[src/rtl/debug_disp_pkg.sv]
// Shared constants for the processor-board debug display: probe channel map
// and the packing helper for the PC/state probe word.
package debug_disp_pkg;

  localparam int CH_PC_STATE   = 0;
  localparam int CH_ALU_A      = 1;
  localparam int CH_ALU_B      = 2;
  localparam int CH_ALU_OUT    = 3;
  localparam int CH_NEXT_STATE = 4;

  // Keeps the high PC bits and the low PC nibble on separate hex digits, and
  // puts the FSM state on the rightmost digit.
  function automatic logic [15:0] pack_pc_state(input logic [6:0] pc, input logic [3:0] state);
    return {1'b0, pc[6:4], pc[3:0], 4'h0, state};
  endfunction

endpackage

[src/rtl/dwell_timer.sv]
// Auto-scroll dwell counter: counts 0..DWELL-1 while enabled and pulses Step
// for one cycle on the wrap cycle. It is held at 0 whenever it is disabled.
module dwell_timer #(
  parameter int DWELL = 50_000_000
) (
  input  logic Clk,
  input  logic ResetN,
  input  logic En,
  output logic Step
);

  localparam int CNT_W = (DWELL > 1) ? $clog2(DWELL) : 1;

  logic [CNT_W-1:0] dwell_cnt;
  logic             at_end;

  assign at_end = (dwell_cnt == CNT_W'(DWELL - 1));
  assign Step   = En & at_end;

  always_ff @(posedge Clk) begin
    if (!ResetN || !En) begin
      dwell_cnt <= '0;
    end else if (at_end) begin
      dwell_cnt <= '0;
    end else begin
      dwell_cnt <= dwell_cnt + 1'b1;
    end
  end

endmodule

[src/rtl/debug_hex_mux.sv]
// Registered debug-display selector. The shown channel comes from the
// switches or from the dwell timer, and Freeze toggles a snapshot of all probes.
module debug_hex_mux
  import debug_disp_pkg::*;
#(
  parameter int  NUM_CH     = 5,
  parameter int  DATA_W     = 16,
  parameter int  NUM_DIGITS = 4,
  parameter int  DWELL      = 50_000_000,
  localparam int IDX_W      = $clog2(NUM_CH)
) (
  input  logic                     Clk,
  input  logic                     ResetN,
  input  logic [IDX_W-1:0]         Sw,
  input  logic                     AutoMode,
  input  logic                     Freeze,
  input  logic [NUM_CH*DATA_W-1:0] Probe,
  output logic [4*NUM_DIGITS-1:0]  Hex,
  output logic [IDX_W-1:0]         ChIdx,
  output logic                     Frozen,
  output logic                     Valid
);

  localparam int HEX_W = 4 * NUM_DIGITS;

  logic [IDX_W-1:0]  idx;
  logic              freeze_q;
  logic              frozen_q;
  logic [DATA_W-1:0] snap [NUM_CH];
  logic [HEX_W-1:0]  hex_q;
  logic              valid_q;
  logic              step;
  logic              rise;
  logic              idx_ok;
  logic              idx_last;
  logic [HEX_W-1:0]  src_word;

  dwell_timer #(.DWELL(DWELL)) u_dwell (
    .Clk   (Clk),
    .ResetN(ResetN),
    .En    (AutoMode),
    .Step  (step)
  );

  // Compare one bit wider so a power-of-two NUM_CH does not truncate to 0.
  assign idx_ok   = ({1'b0, idx} <  (IDX_W + 1)'(NUM_CH));
  assign idx_last = ({1'b0, idx} >= (IDX_W + 1)'(NUM_CH - 1));
  assign rise     = Freeze & ~freeze_q;

  always_comb begin
    src_word = '0;
    for (int c = 0; c < NUM_CH; c++) begin
      if (idx == IDX_W'(c)) begin
        src_word[DATA_W-1:0] = frozen_q ? snap[c] : Probe[c*DATA_W +: DATA_W];
      end
    end
  end

  always_ff @(posedge Clk) begin
    if (!ResetN) begin
      idx      <= '0;
      freeze_q <= 1'b0;
      frozen_q <= 1'b0;
      hex_q    <= '0;
      valid_q  <= 1'b0;
      for (int c = 0; c < NUM_CH; c++) snap[c] <= '0;
    end else begin
      freeze_q <= Freeze;

      if (!AutoMode) begin
        idx <= Sw;
      end else if (step) begin
        idx <= idx_last ? '0 : idx + 1'b1;
      end

      // Snapshot and index stepping are independent and may share an edge.
      if (rise) begin
        if (!frozen_q) begin
          for (int c = 0; c < NUM_CH; c++) snap[c] <= Probe[c*DATA_W +: DATA_W];
          frozen_q <= 1'b1;
        end else begin
          frozen_q <= 1'b0;
        end
      end

      hex_q   <= idx_ok ? src_word : '0;
      valid_q <= idx_ok;
    end
  end

  assign Hex    = hex_q;
  assign ChIdx  = idx;
  assign Frozen = frozen_q;
  assign Valid  = valid_q;

endmodule

[config.mk]
export PLATFORM = ihp-sg13g2
export DESIGN_NAME = debug_hex_mux
export DESIGN_NICKNAME = d
export VERILOG_FILES = /design/src/rtl/debug_disp_pkg.sv /design/src/rtl/dwell_timer.sv /design/src/rtl/debug_hex_mux.sv
export SDC_FILE = /design/constraint.sdc
export NUM_CORES = 1
export LEC_CHECK = 0
export BUFFER_PORTS_ARGS = -buffer_cell sg13g2_buf_2
export CAP_MARGIN = 25
export CORE_MARGIN = 24
export CORE_UTILIZATION = 40
export CTS_CLUSTER_DIAMETER = 60
export DETAILED_ROUTE_END_ITERATION = 7
export PLACE_DENSITY = 0.62
export SETUP_SLACK_MARGIN = 0.5
export SYNTH_ARGS = -nofsm -noshare
export SYNTH_HDL_FRONTEND = slang
export SYNTH_SLANG_ARGS = --single-unit
[constraint.sdc]
create_clock -name Clk -period 1.2 [get_ports Clk]
set_input_delay 0.12 -clock Clk [delete_from_list [all_inputs] [get_ports Clk]]
set_output_delay 0.12 -clock Clk [all_outputs]
set_load 0.02 [all_outputs]
Yosys cells after proc, flatten, opt, wreduce, memory -nomap -nowiden
Memories as Yosys holds them, arrays and structs flattened.
Index checks and enable logic that the tools add are counted.
Operators by class
  $lt $le $gt $ge: 2
  eq/ne operators: 6
  add/subtract/negate cells: 2
  reduce and logical (&&, ||, !) cells: 6
  muxes and demuxes: 23
  bitwise gates (word level): 8
Operator list (count)
  16-bit 2-to-1 mux: 15
  26-bit by 1-bit adder with 26-bit output, second input constant: 1
  26-bit equality test, second input constant: 1
  3-bit 2-to-1 mux: 3
  3-bit by 2-bit equality test with 1-bit output, second input constant: 2
  1-bit 2-to-1 mux: 5
  1-bit bitwise OR: 5
  3-bit by 1-bit adder with 3-bit output, second input constant: 1
  3-bit by 1-bit equality test with 1-bit output, second input constant: 1
  3-bit equality test, second input constant: 1
  3-bit greater-or-equal comparator, second input constant: 1
  3-bit zero test: 1
  3-bit less-than comparator, second input constant: 1
  1-bit bitwise AND: 2
  1-bit zero test: 2
  2-bit by 1-bit != test with 1-bit output, second input constant: 1
  2-bit AND reduction: 1
  2-bit OR reduction: 1
  1-bit logical OR: 1
  1-bit NOT: 1
Storage, ports and cells
  word-level logic and storage cells: 54
  bits in registers: 48
  input port bits: 87
  output and inout bits: 21
  memories kept: 1
  bits in writable memories: 80
Memories
  snap: words 5, bits a word 16, rd ports 5, clocked after memory_dff 0, write ports 5, line debug_hex_mux.sv:29  | logic [DATA_W-1:0] snap [NUM_CH];

Logic depth before layout (Yosys ltp)
Gate-level depths: netlist (run 1).
  word-level depth: 6
  mapped depth: 10

By module
A second synthesis (run 1) with hierarchy kept.
Second synthesis, totals
  cell total of the unflattened synthesis: 678
  area total of the unflattened synthesis: 12278.0 sq um
By module, submodules not included
  debug_hex_mux: sequential area each 4996.9 sq um, area each 9641.7 sq um, cells each 531, instances 1
  dwell_timer: sequential area each 1273.7 sq um, area each 2636.3 sq um, cells each 147, instances 1

Worst setup path after synthesis (run 1)
Ideal clock, no wire load.
  path kind: register to register
  start point: reg u_dwell.dwell_cnt[0]
  end point: reg u_dwell.dwell_cnt[8]
  cell stages (with the launch flop): 11
  arrival: 1.141 ns
  setup slack: -0.061 ns
  path through: dfrbpq_1 buf_8 and4_1 buf_8 and4_1 buf_8 nand4_1 nand2b_2 buf_8 buf_16 nor2_2
Between the ends
  longest elaborated chain between the ends: 2
  elaborated cells between the ends (all ways): 3
  those cells by class: add/sub: 1; eq/ne: 1; reduce/logical: 1
RTL lines
  from (decl): line dwell_timer.sv:14  | logic [CNT_W-1:0] dwell_cnt;
  from (signal assigned): line dwell_timer.sv:26  | dwell_cnt <= dwell_cnt + 1'b1;
  branches (longest 2 deep; another with 26-bit by 1-bit adder with 26-bit output)
Parallel ways; which one is timed is not known.
A chain may end at the register's enable or synchronous reset.

Worst setup path in the final report (run 1)
  start point: reg u_dwell.dwell_cnt[23]
  end point: reg idx[2] (netlist: ChIdx[2])
Between the ends
  longest elaborated chain between the ends: 3
RTL lines
  26-bit equality test: line dwell_timer.sv:17  | assign at_end = (dwell_cnt == CNT_W'(DWELL - 1));
  1-bit bitwise AND: line dwell_timer.sv:18  | assign Step = En & at_end;
  2-bit by 1-bit != test with 1-bit output (no source line)
  to (signal assigned): line debug_hex_mux.sv:71  | idx <= Sw;
  to (signal assigned): line debug_hex_mux.sv:73  | idx <= idx_last ? '0 : idx + 1'b1;
  to (decl): line debug_hex_mux.sv:26  | logic [IDX_W-1:0] idx;
Every way passes these cells.

==> results of run 1 <==
==> per-stage QoR <==
stage	cells	hold WS [ns]	power, mW	instance area [um2]
6_report	1103	0.00933	13.4	19300
5_1_grt	1103	0.0198	13.8	19300
4_1_cts	1075	-0.0771	13.2	18500
3_5_place_dp	898	0.307	7.10	13800
3_3_place_gp	898	0.302	7.08	13800
2_1_floorplan	744	0.196	6.84	13100
==> layout make-up <==
class	count	share of cell area
Multi-Input combinational cell	342	0.221
Clock buffer	51	0.0789
Timing Repair Buffer	360	0.297
Inverter	94	0.0271
Sequential cell	128	0.328
Tie cell	128	0.0483
==> layer usage <==
layer | share of wire | global-route usage | vias up
Metal4 | 0.065 | 0.00295 | 15
Metal5 | 0.0039 | 0 | -
Metal1 | - | - | 3177
Metal3 | 0.40 | 0.126 | 328
Metal2 | 0.53 | 0.216 | 2931
==> power by group <==
| part | internal, mW | total (mW) | switching (mW) |
|---|---|---|---|
| Clock | 3.96 | 5.58 | 1.62 |
| Sequential | 6.09 | 6.18 | 0.0909 |
| Combinational | 0.981 | 1.65 | 0.665 |
| Total | 11.0 | 13.4 | 2.38 |
==> path summary, 6_finish.rpt <==
check / depth (start not counted) / start / to
setup / recovery: 6 / u_dwell.dwell_cnt[23] / ChIdx[2]
hold / removal: 3 / AutoMode / ChIdx[0]
setup reg to reg: 6 / u_dwell.dwell_cnt[23] / ChIdx[2]
hold reg to reg: 2 / snap[0][75] / snap[0][75]
==> Yosys cell counts (all sizes together) <==
master / instances / share of area
nor4: 2 / 0.0028
or3: 1 / 0.0011
and3: 6 / 0.0066
nand3: 11 / 0.0087
a22oi: 112 / 0.11
and4: 6 / 0.0076
buf: 52 / 0.048
nor3: 6 / 0.0054
o21ai: 17 / 0.013
or4: 2 / 0.0025
mux4: 6 / 0.020
inv: 94 / 0.044
a221oi: 33 / 0.042
tiehi: 1 / 0.00063
xor2: 16 / 0.020
mux2: 29 / 0.046
dfrbpq: 128 / 0.54
or2: 13 / 0.010
a21oi: 8 / 0.0063
nor2b: 3 / 0.0027
and2: 9 / 0.0071
nand2: 10 / 0.0063
nor2: 32 / 0.027
xnor2: 8 / 0.010
nand4: 10 / 0.0095
nand2b: 2 / 0.0020
==> cells by family after synthesis <==
| family | Yosys count | synth area share |
|---|---|---|
| buffers and inverters | 146 | 0.0922 |
| other | 1 | 0.000631 |
| XOR/XNOR | 24 | 0.0303 |
| multiplexers | 35 | 0.0656 |
| AO/OA/AOI/OAI | 170 | 0.167 |
| AND/OR/NAND/NOR | 113 | 0.0993 |
| flip-flops | 128 | 0.545 |
==> flip-flops by register name, indices dropped and copies added, names as in the netlist <==
signal,count
freeze_q,1
snap,80
Frozen,1
u_dwell.dwell_cnt,26
Valid,1
ChIdx,3
Hex,16
==> worst max-delay path, delay by kind of cell, from the launching register on <==
family                 cells  cell delay (ns)
AOI/OAI and AO/OA          1             0.06
buffers and inverters      1             0.13
DFF                        1             0.18
muxes                      1             0.18
and+or+nand+nor            3             0.52
==> what timing repair did <==
action | in CTS | in global routing
setup buffers | 43 | 25
endpoints found under the hold margin | 87 | 1
pin swaps | 106 | 60
gates resized for setup | 168 | 53
setup endpoints to repair | 148 | 148
hold buffers | 83 | 3
==> results.cfg, run 1 <==
[yosys]
synth_area_mm2 = 0.0115
ys_warn_count = 1
synthCells = 617
syn_area_per_cell_um2 = 18.7
yosysUniqueCellTypes = 34
synth-seq-cells = 128
synth-seq-area-share = 0.545

[power_and_ir_drop]
powerDensity_mw_per_mm2 = 697
p_leak_nw = 790
peakVddDrop_mv = 8.00

[cells_and_area]
diodes = 0
nets = 1190
utilization = 0.683
seqCellArea_mm2 = 0.00631
nFillCells = 1156
final_common_cell = tiehi
multi_input_area_mm2 = 0.00426
layout_common_cells = tiehi (128), a22oi_1 (112), buf_2 (111)
syn_to_final_growth_pct = 67.2
drive_above_1_share = 0.296

[route]
viasPerCell = 5.85
drt-total-wl_um = 31500
drt_pass1_iterations = 5
wl_metal4_um = 2060
num_vias = 6451
drt-initial-drc-count = 456
ant_nets = 0
wl_metal3_um = 12600
route.layer.metal2.wl_um = 16700
wl_per_cell_um = 28.6
drc = 0

[timing]
min_period_ns = 1.19
worst_pin_slew_ns = 0.251
slew_viol_final = 0
drv_fanout = 1
max_slew_margin = 0.900
layout_setup_ws_ns = 0.00976
fin_skew_ns = 0.00741
timing.setup.tns_ns = 0
grt_setup_unrepaired = yes
setup_viol = 0
hold_viol = 0
clock.fmax_mhz = 840
finalCritPeriodShare = 0.992

[global_routing]
grt_use_total = 0.0837
grt_start_max_net_pins = 17
grt-ovfl-total = 0
antenna_found_initial = 0
grt_first_pass_wirelength_um = 45400
grt_pass1_vias = 6487

[setup_path]
end_kind = register
required_ns = 1.45
crit_slowest_cell = and4_1
crit_chain = nand3_1 > nor4_2 > buf_1 > and4_1 > mux2_1 > a21oi_2
rrSetupSlack_ns = 0.01
cp.arrival_ns = 1.44
start_kind = register
crit_type = reg2reg
slowest_delay_ns = 0.19
cp_max_fo = 2

[floorplanning]
start_util = 0.408
fp.coreArea_mm2 = 0.0282
rows = 44
ios = 108
die_h_um = 218
taps = 0
dieArea_mm2 = 0.0474
die_x_um = 218

[clock_network]
cts_buffers = 49
cts_sinks = 128
cts_tree = done
htree_levels = 5
path_clk_slew_ns = 0.02
cts-root-buf = buf_8
cts_max_path_buffers = 3
clock_latency_ns = 0.37

[status]
status = complete, but fails checks
failed_checks = fanout limit

[place]
hpwlAfterDp_um = 20000
gp_congestion = 0.540
io_buffers = 107
place_ws_ns = 0.0203

[hold_path]
hp-class = in2reg

[run]
cap_violations = 0
No activity file was read; power rests on OpenSTA's default activity.
==> inputs of run 2 (changes only) <==
Settings changed: REMOVE_ABC_BUFFERS set to 1.
==> run 2 against run 1 <==
The run ends with fanout limit, setup timing unresolved. Design area up 1.3%. Non-clock buffer count increased by 8. Sequential cell count unchanged. Setup slack got worse by 0.020 ns. Clock-buffer cell count fell by 2. Largest cell class unchanged. Clock skew increased by 0.014 ns. Global-route usage shrank 0.28 points. Total power grew 0.18%. Final cell count grew 0.54%. Die area did not move.
==> results.cfg, run 2 (synthesis results as in run 1) <==
[global_routing]
grt-ovfl-total = 0
grt_use_total = 0.0809
grt_start_max_net_pins = 17
antenna_found_initial = 0
metal4_usage = 0.00166
busiest_layer = Metal2
metal2_usage = 0.210
grtUsagemetal3 = 0.122
grt_first_pass_wirelength_um = 43800
grt_pass1_vias = 6314

[place]
io_buffers = 107
place_ws_ns = -0.0483
hpwlAfterDp_um = 19400
gp_congestion = 0.559

[setup_path]
r2r_start = u_dwell.dwell_cnt[10]
ff2ff_path_depth = 7
r2r-end = u_dwell.dwell_cnt[13]
endpoint = u_dwell.dwell_cnt[13]
crit_type = reg2reg
timing.critical_path.from = u_dwell.dwell_cnt[10]
cp.arrival_ns = 1.46
start_kind = register
rrSetupSlack_ns = -0.01
cp_max_fo = 8
required_ns = 1.44
end_kind = register

[clock_network]
cts_max_path_buffers = 3
clock_latency_ns = 0.38
cts_sinks = 128
cts_tree = done
cts_buffers = 49
cts-root-buf = buf_8
path_clk_slew_ns = 0.02
htree_levels = 5

[floorplanning]
rows = 44
die_x_um = 218
ios = 108
die_h_um = 218
taps = 0
start_util = 0.408
fp.coreArea_mm2 = 0.0282
dieArea_mm2 = 0.0474

[route]
drt-total-wl_um = 32200
drt_pass1_iterations = 7
wl_per_cell_um = 29.0
drt-initial-drc-count = 455
viasPerCell = 5.94
drc = 0
num_vias = 6590
ant_nets = 0

[cells_and_area]
syn_to_final_growth_pct = 69.5
nFillCells = 1133
top_register = snap
largest_reg_flops = 80
utilization = 0.692
diodes = 0
layout_common_cells = tiehi (128), a22oi_1 (112), dfrbpq_1 (109), buf_2 (109), buf_8 (96)
drive_above_1_share = 0.290
final_common_cell = tiehi
nets = 1198
multi_input_area_mm2 = 0.00423
seqCellArea_mm2 = 0.00631

[status]
status = complete, but fails checks
failed_checks = fanout limit, setup timing

[timing]
grt_setup_unrepaired = yes
setup_viol = 12
hold_viol = 0
finalCritPeriodShare = 1.01
max_slew_margin = 0.908
worst_pin_slew_ns = 0.232
layout_setup_ws_ns = -0.0104
slew_viol_final = 0
fin_skew_ns = 0.0217
drv_fanout = 1
clock.fmax_mhz = 826
min_period_ns = 1.21

[power_and_ir_drop]
powerDensity_mw_per_mm2 = 689
p_leak_nw = 782
peakVddDrop_mv = 11.7

[hold_path]
hp-class = in2reg

[run]
cap_violations = 0
-- run 2: changes by cell type in the layout (fill, tap and decap cells not counted), moves of 3 or more --
cell	before	now
buf_16	42	50
buf_8	101	96
nand2_1	5	8
nand2_2	5	2
nor2_1	6	9
nor2_2	26	23
-- run 2: per-stage QoR --
step,instances,instance area (um2),total power [mW],hold WS [ns],setup TNS [ns]
5_1_grt,1109,19500,13.8,0.0163,-1.53
3_3_place_gp,902,13800,7.08,0.301,-0.122
6_report,1109,19500,13.4,0.00397,-0.0863
3_5_place_dp,902,13800,7.09,0.302,-0.130
2_1_floorplan,692,11900,6.67,0.191,-114.30
4_1_cts,1079,18300,13.1,-0.00906,0
-- run 2: worst min path at each step --
| stage | from | to | slack, ns | cells after the start |
|---|---|---|---|---|
| 2_1_floorplan | AutoMode | ChIdx[2] | 0.19 | 1 |
| 3_3_place_gp | Freeze | freeze_q | 0.30 | 2 |
| 3_5_place_dp | Freeze | freeze_q | 0.30 | 2 |
| 4_1_cts | AutoMode | u_dwell.dwell_cnt[5] | -0.009 | 3 |
| 5_1_grt | AutoMode | u_dwell.dwell_cnt[5] | 0.02 | 3 |
| 6_report | AutoMode | u_dwell.dwell_cnt[5] | 0.004 | 3 |
-- run 2: power by group --
| group | internal (mW) | switching [mW] |
|---|---|---|
| Clock | 3.95 | 1.62 |
| Combinational | 1.01 | 0.668 |
| Sequential | 6.09 | 0.0977 |
| Total | 11.0 | 2.39 |
-- run 2: cell type report --
type	instances	share of cell area
tie cells	128	0.0476
inverters	94	0.0271
clock buffers	49	0.0771
multi-input cells	342	0.217
repair buffers	368	0.308
flip-flops and latches	128	0.323
-- run 2: worst max-delay path, stage by stage (launching register included) --
cell and delay [ns]:
dfrbpq_2 0.18, or4_1 0.21, nor4_2 0.18, nand4_1 0.22
nand2b_2 0.10, buf_8 0.10, buf_16 0.07, nor2_2 0.02
-- run 2: repair_timing --
action	4_1_cts	5_1_grt
resized for setup	157	85
endpoints found under the setup margin	147	148
hold buffers	87	0
pin swaps	114	94
endpoints found under the hold margin	88	0
setup buffers	41	30
-- run 2: metal layers --
metal / up-vias / routed length (um) / part of all wire
Metal5: - / 76 / 0.0024
Metal3: 308 / 12800 / 0.40
Metal4: 9 / 1850 / 0.057
Metal1: 3189 / - / -
Metal2: 3084 / 17500 / 0.54
==> inputs of run 3 (changes only) <==
Settings changed: TNS_END_PERCENT set to 30.
==> run 3 against run 2 <==
The run still ends with fanout limit, setup timing unresolved. Total power fell by 1.5%. Register-to-register slack about the same. Final cell count decreased by 1.9%. Design area decreased by 3.5%. Clock skew fell by 0.0038 ns. Utilization fell by 2.4 points. Via count fell by 5.1%. Routed wire length is 5.9% lower. Sequential cell count unchanged. Clock power barely moved. Highest routed layer unchanged.
==> results.cfg, run 3 (synthesis results as in run 1) <==
[status]
status = complete, but fails checks
failed_checks = fanout limit, setup timing

[cells_and_area]
largest_reg_flops = 80
top_register = snap
nFillCells = 1226
final_common_cell = tiehi
diodes = 0
nets = 1177
drive_above_1_share = 0.281
syn_to_final_growth_pct = 63.6
layout_common_cells = tiehi (128), a22oi_1 (112), buf_2 (108)
final_cells = 1088
design_area_mm2 = 0.0188
utilization = 0.668

[power_and_ir_drop]
power_switching_mw = 2.30
switching_share = 0.174
power.clock.fraction = 0.418
pwr-share-comb = 0.114
seqPwrFrac = 0.468
p_leak_nw = 797
total_power_mw = 13.2
powerDensity_mw_per_mm2 = 702
p_int_mw = 10.9
peakVddDrop_mv = 11.0

[place]
dp_cells = 902
io_buffers = 107
placed_cell_area_mm2 = 0.0138
gp_congestion = 0.559
hpwlAfterDp_um = 19400

[floorplanning]
rows = 44
die_x_um = 218
start_util = 0.408
taps = 0
fp.coreArea_mm2 = 0.0282
die_h_um = 218
dieArea_mm2 = 0.0474
ios = 108

[setup_path]
required_ns = 1.45
crit_type = reg2reg
r2r_start = u_dwell.dwell_cnt[8]
start_kind = register
r2r-end = u_dwell.dwell_cnt[15]
cp_max_fo = 6
cp.arrival_ns = 1.45
rrSetupSlack_ns = -0.001
ff2ff_path_depth = 8
end_kind = register

[timing]
fin_skew_ns = 0.0179
slew_viol_final = 0
finalCritPeriodShare = 1.00
grt_setup_unrepaired = yes
worst_pin_slew_ns = 0.235
hold_viol = 0
layout_setup_ws_ns = -0.00129
timing.setup.tns_ns = -0.00129
drv_fanout = 1
setup_viol = 1
max_slew_margin = 0.906
min_period_ns = 1.20
clock.fmax_mhz = 832

[clock_network]
htree_levels = 5
cts_max_path_buffers = 3
cts-root-buf = buf_8
clock_latency_ns = 0.38
path_clk_slew_ns = 0.02
cts_sinks = 128
cts_buffers = 49
cts_tree = done

[global_routing]
grt_first_pass_wirelength_um = 41900
grt-ovfl-total = 0
grt_pass1_vias = 6230
grt_use_total = 0.0772
grt_start_max_net_pins = 17
antenna_found_initial = 0

[route]
wl_per_cell_um = 27.9
drc = 0
ant_nets = 0
num_vias = 6256
viasPerCell = 5.75
drt_pass1_iterations = 4
drt-total-wl_um = 30300
drt-initial-drc-count = 454

[run]
cap_violations = 0

[hold_path]
hold_path_end = u_dwell.dwell_cnt[5]
hold_path_depth = 3
min_from = AutoMode
hp-class = in2reg
-- run 3: cell types whose count changed in the layout (fill, tap and decap cells not counted), moves of 3 or more --
cell	previous run	this run
buf_1	71	68
buf_16	50	40
buf_4	4	7
buf_8	96	86
dfrbpq_1	109	106
dfrbpq_2	19	22
-- run 3: layout make-up --
type | instances | area [um2] | area share
Sequential cell | 128 | 6310 | 0.335
Timing Repair Buffer | 347 | 5330 | 0.283
Multi-Input combinational cell | 342 | 4230 | 0.225
Clock buffer | 49 | 1500 | 0.0799
Tie cell | 128 | 929 | 0.0493
Inverter | 94 | 526 | 0.0279
-- run 3: critical path, stage by stage, from the launching register on --
cell	delay (ns)
dfrbpq_1	0.18
buf_2	0.10
nand4_1	0.12
nor3_2	0.17
buf_2	0.13
buf_8	0.08
and4_1	0.15
xnor2_1	0.11
nor2_2	0.05
-- run 3: worst max-delay path by stage --
stage                           from                     to  slack [ns]  cells past startpoint
3_5_place_dp                ChIdx[1]                Hex[15]       -0.05                      7
3_3_place_gp                ChIdx[1]                Hex[13]       -0.04                      7
2_1_floorplan                 Frozen             snap[0][0]       -1.31                      4
4_1_cts        u_dwell.dwell_cnt[10]  u_dwell.dwell_cnt[10]        0.03                      6
5_1_grt         u_dwell.dwell_cnt[7]  u_dwell.dwell_cnt[15]       -0.08                      7
6_report        u_dwell.dwell_cnt[8]  u_dwell.dwell_cnt[15]      -0.001                      8
-- run 3: routing by layer --
| metal | vias to the layer above | track usage | wire length (um) |
|---|---|---|---|
| Metal1 | 3155 | - | - |
| Metal2 | 2874 | 0.195 | 16400 |
| Metal3 | 225 | 0.121 | 12400 |
| Metal4 | 2 | 0.000737 | 1480 |
| Metal5 | - | 0 | 26 |
-- run 3: repair_timing --
item | 4_1_cts | 5_1_grt
hold endpoints to repair | 88 | 0
setup buffers | 34 | 16
hold buffers | 87 | 0
setup endpoints to repair | 147 | 148
gates resized for setup | 79 | 122
gates cloned | 0 | 0
pin swaps | 55 | 132
-- run 3: stage by stage --
stage	setup WS, ns	hold WS (ns)
final	-0.00129	0.00665
after global routing	-0.0772	0.0236
after CTS	0.0282	-0.00906
after detailed placement	-0.0483	0.302
after global placement	-0.0388	0.301
after floorplan	-1.31	0.191
-- run 3: power by group through the flow --
stage	Sequential, mW	Clock [mW]	Combinational [mW]
2_1_floorplan	6.24	0	0.430
3_3_place_gp	6.19	0	0.894
3_5_place_dp	6.19	0	0.900
4_1_cts	6.15	5.57	1.20
5_1_grt	6.20	5.80	1.60
6_report	6.19	5.54	1.51
